--- src/rtl/nlc_ch_scheduler.sv ---
// nlc_ch_scheduler
//   Channel scheduler and configuration sequencer for the NLC.
//   - CONFIG: streams one coefficient-bank write per cfg_srdyi_port pulse,
//     channel 0..NUM_CH-1, then raises cfg_done_o.
//   - RUN: round-robin arbitration of per-channel sample requests onto the
//     shared datapath; each issued channel is pushed as a tag into an
//     in-order FIFO, and returning results are steered to that channel's
//     x_lin write strobe.
//   - DRAIN: entered when the mode leaves RUN with samples in flight; no new
//     grants, returns are still serviced until the FIFO is empty.
//
// Ports
//   clk_port, reset_port       clock / synchronous active-high reset
//   operation_mode_i_port      00 CONFIG, 01 RUN, 1x IDLE
//   cfg_srdyi_port             next coefficient set valid
//   cfg_wr_en_o/cfg_wr_addr_o  coefficient-bank write strobe / channel
//   cfg_done_o                 all channels configured
//   ch_req_i / ch_gnt_o        per-channel request level / one-hot grant pulse
//   core_srdyi_o / core_ch_o   issue strobe / issued channel to the datapath
//   core_srdyo_i               in-order datapath result valid
//   out_wr_o                   one-hot x_lin output-register write strobe
//   busy_o                     samples in flight
//   err_o                      sticky: return with nothing in flight (or watchdog)
//
// Build option
//   NLC_SCHED_WDT_EN : adds a stall watchdog (parameter WDT_LIMIT). When the
//   FIFO stays non-empty without a return for WDT_LIMIT cycles, err_o is set
//   and the FIFO is flushed.

module nlc_ch_lane (
   input  logic clk_int,
   input  logic rst,
   input  logic gnt_set,
   input  logic wr_set,
   output logic gnt,
   output logic wr
);
   // per-channel registered grant / output-write pulses
   always_ff @(posedge clk_int) begin
      if (rst) begin
         gnt <= 1'b0;
         wr  <= 1'b0;
      end else begin
         gnt <= gnt_set;
         wr  <= wr_set;
      end
   end
endmodule

module nlc_ch_scheduler #(
   parameter int NUM_CH    = 16,
   parameter int TAG_DEPTH = 8
`ifdef NLC_SCHED_WDT_EN
   , parameter int WDT_LIMIT = 64
`endif
) (
   input  logic                      clk_port,
   input  logic                      reset_port,
   input  logic [1:0]                operation_mode_i_port,
   input  logic                      cfg_srdyi_port,
   output logic                      cfg_wr_en_o,
   output logic [$clog2(NUM_CH)-1:0] cfg_wr_addr_o,
   output logic                      cfg_done_o,
   input  logic [NUM_CH-1:0]         ch_req_i,
   output logic [NUM_CH-1:0]         ch_gnt_o,
   output logic                      core_srdyi_o,
   output logic [$clog2(NUM_CH)-1:0] core_ch_o,
   input  logic                      core_srdyo_i,
   output logic [NUM_CH-1:0]         out_wr_o,
   output logic                      busy_o,
   output logic                      err_o
);
   localparam int CW = $clog2(NUM_CH);
   localparam int TW = $clog2(TAG_DEPTH);

   typedef enum logic [1:0] {S_IDLE, S_CONFIG, S_RUN, S_DRAIN} state_t;

   logic clk_int, rst;
   assign clk_int = clk_port;
   assign rst     = reset_port;

   state_t          state;
   logic [CW:0]     cfg_cnt;        // extra MSB marks "all channels written"
   logic [CW-1:0]   tag_mem [TAG_DEPTH];
   logic [TW-1:0]   wr_ptr, rd_ptr;
   logic [TW:0]     count, count_nxt;
   logic [CW-1:0]   rr_ptr, sel_ch, idx, head;
   logic            sel_found, full, empty, issue, pop, ret_err, flush;
   logic            mode_cfg, mode_run;
   logic [NUM_CH-1:0] eff_req, gnt_set, wr_set;

   assign mode_cfg = (operation_mode_i_port == 2'b00);
   assign mode_run = (operation_mode_i_port == 2'b01);

   // ---------------------------------------------------------------- FSM
   always_ff @(posedge clk_int) begin
      if (rst) begin
         state         <= S_IDLE;
         cfg_cnt       <= '0;
         cfg_done_o    <= 1'b0;
         cfg_wr_en_o   <= 1'b0;
         cfg_wr_addr_o <= '0;
      end else begin
         cfg_wr_en_o <= 1'b0;
         case (state)
            S_IDLE: begin
               if (mode_cfg) begin
                  state      <= S_CONFIG;
                  cfg_cnt    <= '0;
                  cfg_done_o <= 1'b0;
               end else if (mode_run && cfg_done_o) begin
                  state <= S_RUN;
               end
            end
            S_CONFIG: begin
               if (mode_run && cfg_done_o) begin
                  state <= S_RUN;
               end else if (operation_mode_i_port[1]) begin
                  state <= S_IDLE;
               end else if (cfg_srdyi_port && !cfg_cnt[CW]) begin
                  cfg_wr_en_o   <= 1'b1;
                  cfg_wr_addr_o <= cfg_cnt[CW-1:0];
                  cfg_cnt       <= cfg_cnt + (CW+1)'(1);
               end
               // done follows the cycle of the last bank write
               if (cfg_cnt[CW]) cfg_done_o <= 1'b1;
            end
            S_RUN: begin
               if (!mode_run) begin
                  if (!empty) begin
                     state <= S_DRAIN;
                  end else if (mode_cfg) begin
                     state      <= S_CONFIG;
                     cfg_cnt    <= '0;
                     cfg_done_o <= 1'b0;
                  end else begin
                     state <= S_IDLE;
                  end
               end
            end
            S_DRAIN: begin
               if (empty) begin
                  if (mode_cfg) begin
                     state      <= S_CONFIG;
                     cfg_cnt    <= '0;
                     cfg_done_o <= 1'b0;
                  end else begin
                     state <= S_IDLE;
                  end
               end
            end
            default: state <= S_IDLE;
         endcase
      end
   end

   // ---------------------------------------------------------- arbitration
   // A channel being granted this cycle still shows its request; mask it so
   // the same request is not granted twice.
   assign eff_req = ch_req_i & ~ch_gnt_o;

   // first requester at or after rr_ptr; index arithmetic wraps mod NUM_CH
   always_comb begin
      sel_found = 1'b0;
      sel_ch    = '0;
      idx       = '0;
      for (int i = 0; i < NUM_CH; i++) begin
         idx = rr_ptr + CW'(i);
         if (!sel_found && eff_req[idx]) begin
            sel_found = 1'b1;
            sel_ch    = idx;
         end
      end
   end

   // full is derived from the registered count, so a pop on a full FIFO
   // cannot admit a push in the same cycle
   assign full    = (count == (TW+1)'(TAG_DEPTH));
   assign empty   = (count == '0);
   assign issue   = (state == S_RUN) && mode_run && sel_found && !full && !flush;
   assign pop     = core_srdyo_i && !empty;
   assign ret_err = core_srdyo_i && empty;
   assign head    = tag_mem[rd_ptr];

   assign count_nxt = count + (TW+1)'(issue) - (TW+1)'(pop);

   // ------------------------------------------------------------- tag FIFO
   always_ff @(posedge clk_int) begin
      if (issue) tag_mem[wr_ptr] <= sel_ch;
   end

   always_ff @(posedge clk_int) begin
      if (rst) begin
         wr_ptr       <= '0;
         rd_ptr       <= '0;
         count        <= '0;
         busy_o       <= 1'b0;
         rr_ptr       <= '0;
         core_srdyi_o <= 1'b0;
         core_ch_o    <= '0;
         err_o        <= 1'b0;
      end else begin
         core_srdyi_o <= issue;
         core_ch_o    <= issue ? sel_ch : '0;
         if (issue) begin
            wr_ptr <= wr_ptr + TW'(1);
            rr_ptr <= sel_ch + CW'(1);
         end
         if (ret_err || flush) err_o <= 1'b1;
         if (flush) begin
            wr_ptr <= '0;
            rd_ptr <= '0;
            count  <= '0;
            busy_o <= 1'b0;
         end else begin
            if (pop) rd_ptr <= rd_ptr + TW'(1);
            count  <= count_nxt;
            busy_o <= (count_nxt != '0);
         end
      end
   end

   // ------------------------------------------------------------- watchdog
`ifdef NLC_SCHED_WDT_EN
   localparam int WW = $clog2(WDT_LIMIT + 1);
   logic [WW-1:0] wdt_cnt;
   logic          wdt_inc;

   assign wdt_inc = !empty && !core_srdyo_i;
   assign flush   = wdt_inc && (wdt_cnt == WW'(WDT_LIMIT - 1));

   always_ff @(posedge clk_int) begin
      if (rst || flush || !wdt_inc) wdt_cnt <= '0;
      else                          wdt_cnt <= wdt_cnt + WW'(1);
   end
`else
   assign flush = 1'b0;
`endif

   // ---------------------------------------------------------- lane strobes
   for (genvar k = 0; k < NUM_CH; k++) begin : g_lane
      assign gnt_set[k] = issue && (sel_ch == CW'(k));
      assign wr_set[k]  = pop && !flush && (head == CW'(k));
      nlc_ch_lane u_lane (
         .clk_int (clk_int),
         .rst     (rst),
         .gnt_set (gnt_set[k]),
         .wr_set  (wr_set[k]),
         .gnt     (ch_gnt_o[k]),
         .wr      (out_wr_o[k])
      );
   end

endmodule

--- config.mk ---
export PLATFORM = ihp-sg13g2
export DESIGN_NAME = nlc_ch_scheduler
export DESIGN_NICKNAME = d
export VERILOG_FILES = /design/src/rtl/nlc_ch_scheduler.sv
export SDC_FILE = /design/constraint.sdc
export NUM_CORES = 1
export LEC_CHECK = 0
export CAP_MARGIN = 25
export CORE_ASPECT_RATIO = 1.2
export CORE_UTILIZATION = 57
export CTS_BUF_LIST = sg13g2_buf_8
export DETAILED_ROUTE_END_ITERATION = 16
export DONT_BUFFER_PORTS = 1
export PLACE_DENSITY = 0.78
export SLEW_MARGIN = 10
export SYNTH_ARGS = -nofsm -noshare
export SYNTH_HDL_FRONTEND = slang
export SYNTH_SLANG_ARGS = --single-unit
export TNS_END_PERCENT = 30
--- constraint.sdc ---
create_clock -name clk_port -period 6.45 [get_ports clk_port]
set_input_delay 1.29 -clock clk_port [delete_from_list [all_inputs] [get_ports clk_port]]
set_output_delay 1.29 -clock clk_port [all_outputs]
set_load 0.005 [all_outputs]
Word-level counts from Yosys, hierarchy flattened
Memories as Yosys holds them, arrays and structs flattened. A register that Yosys moved wholly into a read port is not among the register bits.
Cells that the tools add are included.

storage, ports and cells
  register bits = 66
  RAM bits = 32
  memories = 1

memories
  name     words  width  rd ports  clocked after Yosys merged registers in  wr ports  line  text
  tag_mem  8      4      1         1                                        1         84    logic [CW-1:0] tag_mem [TAG_DEPTH];

operators by class
  add/subtract/negate cells = 21
  $lt $le $gt $ge = 16
  eq/ne operators = 43
  muxes and demuxes = 90
  bitwise gates (word level) = 6
  reduce and logical (&&, ||, !) cells = 84

operators by type and width
  kind                                                         count
  less-than comparator 4 x 5 -> 1 bit (second input constant)  16
  equality test 4 bit (second input constant)                  17
  binary-select mux 1 bit (select 4 bit)                       16
  two-way mux 4 bit                                            16
  logical AND 1 bit                                            54
  two-way mux 1 bit                                            40
  adder 4 bit (second input constant)                          8
  equality test 4 x 3 -> 1 bit (second input constant)         8
  two-way mux 5 bit                                            6
  one-hot mux 5 bit (4 select lines)                           1
  zero test 1 bit                                              18
  adder 4 x 3 -> 4 bit (second input constant)                 4
  bitwise AND 16 bit                                           1
  equality test 4 x 2 -> 1 bit (second input constant)         4
  NOT 16 bit                                                   1
  two-way mux 2 bit                                            7
  zero test 4 bit                                              3
  inequality test 2 bit (second input constant)                6
  AND reduction 4 bit                                          3
  adder 4 x 1 -> 4 bit (second input constant)                 2
  adder 4 x 2 -> 4 bit (second input constant)                 2
  equality test 4 x 1 -> 1 bit (second input constant)         2
  one-hot mux 2 bit (4 select lines)                           1
  adder 3 x 1 -> 3 bit (second input constant)                 2
  14 further kinds                                             22

Longest topological paths before layout
Gate-level depths: netlist of run 1.

  word-level depth = 55
  mapped depth = 20

By module
From an unflattened synthesis of run 1, not the netlist that was laid out.

second synthesis, totals
  cell total of the unflattened synthesis = 818
  area total of the unflattened synthesis = 13222.3 um^2

by module, submodules not included
  module            instances  cells an instance  area an instance (um^2)
  nlc_ch_scheduler  1          738                11248.2
  nlc_ch_lane       16         5                  123.4

Least setup slack after synthesis of run 1
Ideal clock, no wire load.

  kind = input to register
  from = input port ch_req_i[14]
  to = memory tag_mem[6][1] (netlist name)
  data arrival time = 3.146 ns
  path slack = 3.183 ns
  cell stages on the path = 17
  path buffers = 7
  cells stage by stage = nor2b_1 -> mux2_1 -> buf_1 -> mux4_1 -> mux2_1 -> buf_2 -> nor3_2 -> and3_1 -> buf_8 -> a21o_1 -> buf_2 -> buf_4 -> nand2b_1 -> buf_4 -> or3_1 -> buf_2 -> mux2_1

between the ends
  longest elaborated chain between the ends = 53

RTL lines
  what                                     line  text
  start, declared                          64    input logic [NUM_CH-1:0] ch_req_i,
  bitwise AND 16 bit *                     160   assign eff_req = ch_req_i & ~ch_gnt_o;
  binary-select mux 1 bit (select 4 bit)   169   if (!sel_found && eff_req[idx]) begin
  two-way mux 1 bit (implied by the code)  169
  two-way mux 1 bit                        169
  zero test 1 bit                          169
  logical AND 1 bit                        169
  two-way mux 1 bit                        169
  zero test 1 bit                          169
  [36 not listed]                          --
  logical AND 1 bit                        169
  two-way mux 1 bit                        169
  zero test 1 bit                          169
  logical AND 1 bit                        169
  two-way mux 1 bit                        169
  logical AND 1 bit (2 in a row)           180   assign issue = (state == S_RUN) && mode_run && sel_found && !full && !flush;
  two-way mux 1 bit                        189   if (issue) tag_mem[wr_ptr] <= sel_ch;
  two-way mux 1 bit (implied by the code)  189
  end, declared                            84

Mark *: on every way between the ends. The rest lies on a longest branch, timed or not. The select of a mux whose other input is x is not followed.

Final worst setup path of run 1
  from = register rr_ptr[0]
  to = register rr_ptr[2]

between the ends
  longest elaborated chain between the ends = 50

RTL lines
  what                                                           line  text
  start, declared                                                87    logic [CW-1:0] rr_ptr, sel_ch, idx, head;
  start signal, assigned                                         207   rr_ptr <= sel_ch + CW'(1);
  branches (longest 50 deep; another with adder 4 x 1 -> 4 bit)  --

Several ways; the timed one is not identified. The select of a mux whose other input is x is not followed.
A chain may end at the register's enable or synchronous reset.

==> flow_summary_export.csv, run 1 <==
group,metric,value,unit
route,drc,0,
sta,drv_fanout,1,
synthesis,synth.most_common_cell,"dfrbpq_1",
sta,rsz0062_at_grt,"false",
clock_network,clkLatencyLatePin,230,ps
worst_setup_path,crit_fanout,8,
sta,max_freq,272.5,MHz
final_layout,syn_to_final_growth,2.953,%
floorplan,num_tap_cells,0,
floorplan,ios,67,
sta,fin_crit,3670,ps
synthesis,syn_inst,791,
placed_design,placed_cells,822,
final_layout,stdcell_count,850,
route,vias,5887,
floorplan,die_y,201.4,um
global_route,grt_use_total,9.884,%
synthesis,yosysTopAreaCell,"dfrbpq_1",
floorplan,dieArea,34970,um^2
worst_setup_path,worstSetupEndpointType,"register",
synthesis,ys_top_cells_by_area,"dfrbpq_1, mux4_1, mux2_1",
flow_run,drv_cap,0,
clock_network,hold_buffers,0,
power_and_ir_drop,cellPowerDensity,109.2,nW/um^2
synthesis,ys_types,43,
sta,setup_viol,0,
worst_setup_path,cp.required,6560,ps
route,routedWlPerCell,29.95,um
route,vias_per_cell,6.926,
placed_design,routabilityCongestion,0.5676,
clock_network,clockBufferDepth,2,
sta,max_slew_margin,82.55,%
outcome,violations,"fanout limit",
min_path,hold_class,"register to register",
final_layout,finalNetCount,863,
clock_network,h-tree-depth,4,
worst_setup_path,cp-start-kind,"register",
sta,fin_crit_sh,56.89,%
worst_setup_path,r2r_setup_slack,2780,ps
floorplan,num_rows,43,
floorplan,core_region_area,22470,um^2
synthesis,synth_seq_area_share,37.63,%
worst_setup_path,cp.arrival,3780,ps
route,finalWirelength,25.46,mm
route,ant_nets,0,
synthesis,yosysTopAreaCellShare,37.63,%
outcome,status,"finished, violations left",
global_route,grt_start_max_net_pins,33,
worst_setup_path,criticalPathCategory,"register to register",
clock_network,clock-sinks,101,
clock_network,cts-resized-gates,0,
route,drt_iter0_markers,566,
synthesis,synth.cell_area,13150,um^2
global_route,grt_antenna_before_repair,0,
worst_setup_path,reg2reg_depth,16,
synthesis,yosys_warnings,1,
sta,tightest_slew,437.6,ps
placed_design,io_buffers,0,
global_route,grt_pass1_wl,39.35,mm
final_layout,num_antenna_cells,0,
clock_network,cts_buffers,17,
clock_network,cts_setup_buffers,0,
placed_design,hpwl,20.55,mm
global_route,grt_pass1_vias,5674,
final_layout,drive_gt1_share,4.824,%
synthesis,ys.flop_type,"dfrbpq_1",
clock_network,clk_pin_slew_worst_paths,30,ps
sta,fin_tns_setup,0,ps
min_path,min_path_cells,2,
sta,slew_violations,0,
sta,hold_violations,0,
sta,clock-skew-final,6.575,ps
route,first_pass_iters,5,
clock_network,cts_root_buf,"buf_8",
global_route,grt-ovfl-total,0,
power_and_ir_drop,max-vdd-ir-drop,2.088,mV
power_and_ir_drop,leakage,619.8,nW
floorplan,dieWidth,173.7,um
final_layout,num-fill-cells,1163,
synthesis,ys_ff_latch,101,
floorplan,initial_core_util,58.53,%
synthesis,post_synth_most_frequent_cells,"dfrbpq_1, nor2_1, buf_1, mux2_1, nand2_1",
synthesis,synth_area_per_cell,16.63,um^2
clock_network,cts_tree,"done",
==> through the flow <==
step                area [um^2]  utilization [%]  hold slack, ps  worst slack [ps]  power [mW]
finish                    13540            60.26           289.8              2780       1.479
global route              13540            60.26           307.2              2545       1.530
CTS                       13540            60.26           287.2              2818       1.484
detailed placement        13080            58.20           278.3              2677       1.133
global placement          13080            58.20           273.2              2766       1.126
floorplan                 13880                -           262.2              3183       1.095
==> final cells by class <==
cell class / instances / area (um^2) / share of cell area [%]
clock inverter: 11 / 59.88 / 0.4422
sequential: 101 / 4948 / 36.55
clock buffer: 17 / 401.0 / 2.962
inverter: 18 / 105.2 / 0.7773
timing repair buffer: 34 / 246.8 / 1.823
tie: 101 / 733.0 / 5.414
multi-input combinational: 568 / 7045 / 52.04
==> critical path: stages (launching register included) <==
cell	delay (ps)
dfrbpq_1	210
buf_1	210
buf_1	330
buf_1	280
buf_1	270
mux2_1	250
mux4_1	260
mux2_2	210
nor4_2	230
nand4_1	230
a21o_2	210
and3_1	100
or4_1	240
and2_1	140
buf_1	160
or3_1	180
nand3_1	40
==> path summary, 6_finish.rpt <==
kind | start | endpoint
setup reg to reg | rr_ptr[0] | rr_ptr[2]
hold / removal | tag_mem[7][3] | tag_mem[7][3]
setup / recovery | rr_ptr[0] | rr_ptr[2]
hold reg to reg | tag_mem[7][3] | tag_mem[7][3]
==> sequential cells by signal (all words and copies together), names as in the netlist, 2 cells and up, named ones only <==
name               flops
cfg_wr_addr_o          4
rd_ptr                 3
cfg_cnt                5
rr_ptr                 4
count                  4
state                  2
wr_ptr                 3
core_ch_o              4
g_lane.u_lane.wr      16
g_lane.u_lane.gnt     16
tag_mem               32
==> layout by cell type, fill, tap and decap left out, drive strengths merged <==
| cell type | Yosys | final |
|---|---|---|
| inv | 18 | 29 |
| mux4 | 39 | 39 |
| nor4 | 5 | 5 |
| nand3b | 6 | 6 |
| tiehi | 1 | 101 |
| xnor2 | 11 | 11 |
| a21oi | 44 | 44 |
| a22oi | 23 | 23 |
| dfrbpq | 101 | 101 |
| or2 | 5 | 5 |
| nand2b | 36 | 36 |
| a221oi | 7 | 7 |
| nand2 | 58 | 58 |
| and3 | 6 | 6 |
| or4 | 4 | 4 |
| nand4 | 10 | 10 |
| o21ai | 47 | 47 |
| nor3 | 22 | 22 |
| nand3 | 28 | 28 |
| mux2 | 62 | 62 |
| nor2 | 77 | 77 |
| and2 | 20 | 20 |
| buf | 103 | 51 |
| and4 | 6 | 6 |
| or3 | 4 | 4 |
| xor2 | 6 | 6 |
| nor2b | 34 | 34 |
| a21o | 8 | 8 |
==> power by group <==
part	switching, mW	internal (mW)
logic	0.121	0.100
registers	0.0192	0.887
clock network	0.154	0.197
total	0.294	1.18
==> routing by layer <==
metal | wire length (um) | up-vias | global-route usage, %
Metal5 | 2 | - | 0
Metal4 | 1842 | 2 | 0.3197
Metal3 | 9554 | 277 | 12.86
Metal2 | 14060 | 2731 | 28.58
Metal1 | - | 2877 | -
==> cells by family (layout without fill, tap and decap cells) <==
family	after synthesis	count (layout)	synth area share, %
buffers and inverters	121	80	8.748
multiplexers	101	101	19.90
AND/OR/NAND/NOR	321	321	22.02
flip-flops	101	101	37.63
AO/OA/AOI/OAI	129	129	9.776
XOR/XNOR	17	17	1.877
other	1	101	0.05519
Power figures use the tool's default switching activity.
==> run 2: changes to the inputs <==
--- a/config.mk
+++ b/config.mk
@@ -5,13 +5,14 @@
 export SDC_FILE = /design/constraint.sdc
 export NUM_CORES = 1
 export LEC_CHECK = 0
+export ABC_AREA = 1
 export CAP_MARGIN = 25
 export CORE_ASPECT_RATIO = 1.2
 export CORE_UTILIZATION = 57
 export CTS_BUF_LIST = sg13g2_buf_8
 export DETAILED_ROUTE_END_ITERATION = 16
 export DONT_BUFFER_PORTS = 1
-export PLACE_DENSITY = 0.78
+export PLACE_DENSITY = 0.82
 export SLEW_MARGIN = 10
 export SYNTH_ARGS = -nofsm -noshare
 export SYNTH_HDL_FRONTEND = slang
==> constraint.sdc (replaced) <==
create_clock -name clk_port -period 3.3 [get_ports clk_port]
set_input_delay 0.66 -clock clk_port [delete_from_list [all_inputs] [get_ports clk_port]]
set_output_delay 0.66 -clock clk_port [all_outputs]
set_load 0.005 [all_outputs]
==> run 2 against run 1 <==
Net effect: the run still ends with fanout limit unresolved; clock power rose by 94%; combinational power rose to 4.5 times the previous value; critical path type unchanged; cell count rose by 9.3%; clock skew fell by 0.91 ps; clock-buffer cell count did not move; via count fell by 9.7%.
==> flow_summary_export.csv, run 2 <==
group,metric,value,unit
worst_setup_path,path_cells,"buf_1 > buf_1 > nand3_1 > nand3_1 > nand3_1 > nand2_1 > nand2_1 > nand2_2 > nor2_2 > nand3_1 > nor3_2 > nand3_1 > nor3_2 > nand3_1 > nor3_2 > nand3b_1 > buf_1 > nor2_1 > nor3_1 > nand2b_1 > nand3_1 > buf_1 > nand2_1 > a21oi_1",
worst_setup_path,worstSetupEndpointType,"register",
clock_network,cts_root_buf,"buf_8",
power_and_ir_drop,p_sw_share,28.63,%
route,finalWirelength,19.67,mm
final_layout,finalNetCount,942,
placed_design,routabilityCongestion,0.5013,
power_and_ir_drop,cellPowerDensity,303.4,nW/um^2
worst_setup_path,crit_slowest_cell,"dfrbpq_2",
sta,max_freq,327.5,MHz
clock_network,h-tree-depth,4,
global_route,metal2_usage,26.52,%
clock_network,cts_tree,"done",
route,vias_per_cell,5.722,
global_route,grt_pass1_vias,5013,
route,wl_metal3,7.257,mm
worst_setup_path,cp.arrival,3170,ps
synthesis,yosysTopAreaCellShare,45.07,%
final_layout,syn_to_final_growth,8.098,%
global_route,top_usage_layer,"Metal2",
sta,drv_fanout,1,
power_and_ir_drop,p_total,3.600,mW
outcome,violations,"fanout limit",
synthesis,ys_types,34,
worst_setup_path,crit_fanout,6,
sta,fin_crit,3054,ps
synthesis,ys.flop_type,"dfrbpq_1",
clock_network,clockBufferDepth,2,
placed_design,pre_cts_slack,152.4,ps
sta,tightest_slew,512.4,ps
route,routedWlPerCell,21.17,um
synthesis,synth.cell_area,10980,um^2
global_route,grt-ovfl-total,0,
clock_network,clkLatencyLatePin,230,ps
power_and_ir_drop,clkPwrFrac,18.9,%
final_layout,regMostFlops,"tag_mem",
global_route,grt_use_total,9.127,%
placed_design,placed_area,11360,um^2
final_layout,fin_area,11870,um^2
floorplan,initial_core_util,58.99,%
synthesis,ys_top_cells_by_area,"dfrbpq_1, nand3_1, nor2_1",
route,ant_nets,0,
final_layout,num-fill-cells,1039,
outcome,status,"finished, violations left",
final_layout,final_common_cell,"nor2_1",
route,drt_iter0_markers,365,
global_route,grt_start_max_net_pins,18,
global_route,grt_antenna_before_repair,0,
final_layout,drive_gt1_share,5.705,%
power_and_ir_drop,intPower,2.569,mW
worst_setup_path,cp.required,3410,ps
power_and_ir_drop,seq_power_share,53.6,%
worst_setup_path,r2r_setup_slack,250,ps
sta,hold_violations,0,
clock_network,cts_buffers,17,
synthesis,synth.most_common_cell,"nor2_1",
worst_setup_path,reg2reg_from,"rr_ptr[0]",
floorplan,core_region_area,18610,um^2
final_layout,largestRegisters,"tag_mem (32), g_lane.u_lane.gnt (16), g_lane.u_lane.wr (16)",
floorplan,dieWidth,161.7,um
global_route,grt_pass1_wl,31.71,mm
min_path,min_path_cells,1,
worst_setup_path,r2r-end,"rr_ptr[2]",
synthesis,synth_area_per_cell,13.32,um^2
power_and_ir_drop,leakage,456.6,nW
floorplan,die_y,187.0,um
floorplan,dieArea,30240,um^2
clock_network,clock-sinks,101,
floorplan,num_rows,39,
final_layout,mostFrequentLayoutCells,"nor2_1, nand3_1, nand2_1",
floorplan,num_tap_cells,0,
route,drc,0,
clock_network,clk_pin_slew_worst_paths,30,ps
global_route,grtUsagemetal4,0.1984,%
placed_design,hpwl,16.18,mm
worst_setup_path,reg2reg_depth,24,
final_layout,largest_reg_flops,32,
sta,clock-skew-final,5.665,ps
final_layout,num_antenna_cells,0,
sta,setup_viol,0,
synthesis,yosys_warnings,1,
worst_setup_path,critPathMostFrequentCell,"nand3_1",
sta,fin_crit_sh,92.54,%
global_route,gr-usage-metal3,11.73,%
synthesis,syn_inst,824,
synthesis,yosysTopAreaCell,"dfrbpq_1",
sta,slew_violations,0,
floorplan,ios,67,
placed_design,io_buffers,0,
min_path,worstHoldStart,"rd_ptr[2]",
flow_run,drv_cap,0,
route,metal2_length,11.32,mm
worst_setup_path,criticalPathCategory,"register to register",
power_and_ir_drop,max-vdd-ir-drop,5.965,mV
final_layout,stdcell_count,929,
route,first_pass_iters,5,
sta,layout_setup_ws,246.1,ps
min_path,hold_class,"register to register",
sta,max_slew_margin,79.57,%
placed_design,placed_cells,896,
synthesis,post_synth_most_frequent_cells,"nor2_1, nand3_1, nand2_1, dfrbpq_1, inv_1",
synthesis,synth_seq_area_share,45.07,%
power_and_ir_drop,combPwrFrac,27.5,%
worst_setup_path,cp-start-kind,"register",
worst_setup_path,critPathMaxStageDelay,240,ps
synthesis,ys_ff_latch,101,
power_and_ir_drop,p_sw,1.031,mW
route,vias,5316,
route,metal4_length,1.070,mm
## run 2: changes by cell type in the layout (fill, tap and decap cells not counted), sizes merged, moves of 6 or more
| cell | change |
|---|---|
| nor2b | -24 |
| nand2b | -22 |
| a22oi | -22 |
| and4 | -6 |
| a21o | -7 |
| mux4 | -39 |
| and2 | -16 |
| nor2 | +40 |
| inv | +88 |
| mux2 | -62 |
| a21oi | +38 |
| nand3 | +85 |
| nand2 | +65 |
| nand4 | -6 |
## run 2: timing repair
action | CTS | global route
hold buffers | 0 | 0
resized for setup | 0 | 6
setup buffers | 0 | 5
setup endpoints to repair | 0 | 50
## run 2: worst max path at each step
stage	slack (ps)	cells after the start	startpoint	to
after CTS	230	22	rr_ptr[0]	rr_ptr[3]
after detailed placement	150	20	ch_req_i[15]	rr_ptr[3]
final	250	24	rr_ptr[0]	rr_ptr[2]
after global routing	-6	24	rr_ptr[0]	g_lane[5].u_lane.gnt
after global placement	200	20	ch_req_i[15]	rr_ptr[3]
after floorplan	580	23	ch_req_i[5]	busy_o
## run 2: layer usage
metal   part of all wire [%]  vias up
Metal5                  0.10        -
Metal2                    58     2332
Metal3                    37      158
Metal4                   5.4        2
Metal1                     -     2824
## run 2: worst max-delay path: cells and delay by family (launching register included)
kind | cells | cell delay, ps
AND/OR/NAND/NOR | 19 | 2140
flip-flops | 1 | 240
buffers and inverters | 4 | 500
AO/OA/AOI/OAI | 1 | 50
## run 2: power by group through the flow
stage          logic [mW]  registers (mW)  clock network [mW]
6_report            0.990            1.93               0.680
5_1_grt              1.12            1.94               0.737
4_1_cts             0.974            1.93               0.696
3_5_place_dp        0.969            1.95                   0
3_3_place_gp        0.956            1.95                   0
2_1_floorplan       0.793            1.92                   0
## run 2: final cells by class
class / instances / area, um^2 / share of cell area, %
timing repair buffer: 32 / 237.7 / 2.003
multi-input combinational: 561 / 4866 / 41.00
tie: 101 / 733.0 / 6.176
inverter: 106 / 620.5 / 5.229
clock inverter: 11 / 59.88 / 0.5045
sequential: 101 / 4950 / 41.71
clock buffer: 17 / 401.0 / 3.379
## run 2: logic make-up after synthesis
logic type      synth area share, %
compound gates                11.15
xor+xnor                      1.322
buf+inv                       10.58
flops                         45.07
other cells                 0.06611
simple gates                  31.81
## run 2: per-stage QoR
step / util (%) / hold WS, ps / setup TNS, ps
after floorplan: - / 256.6 / 0
after global placement: 61.03 / 271.1 / 0
after detailed placement: 61.03 / 275.7 / 0
after CTS: 63.51 / 284.3 / 0
after global routing: 63.77 / 310.3 / -5.648
final: 63.77 / 279.7 / 0
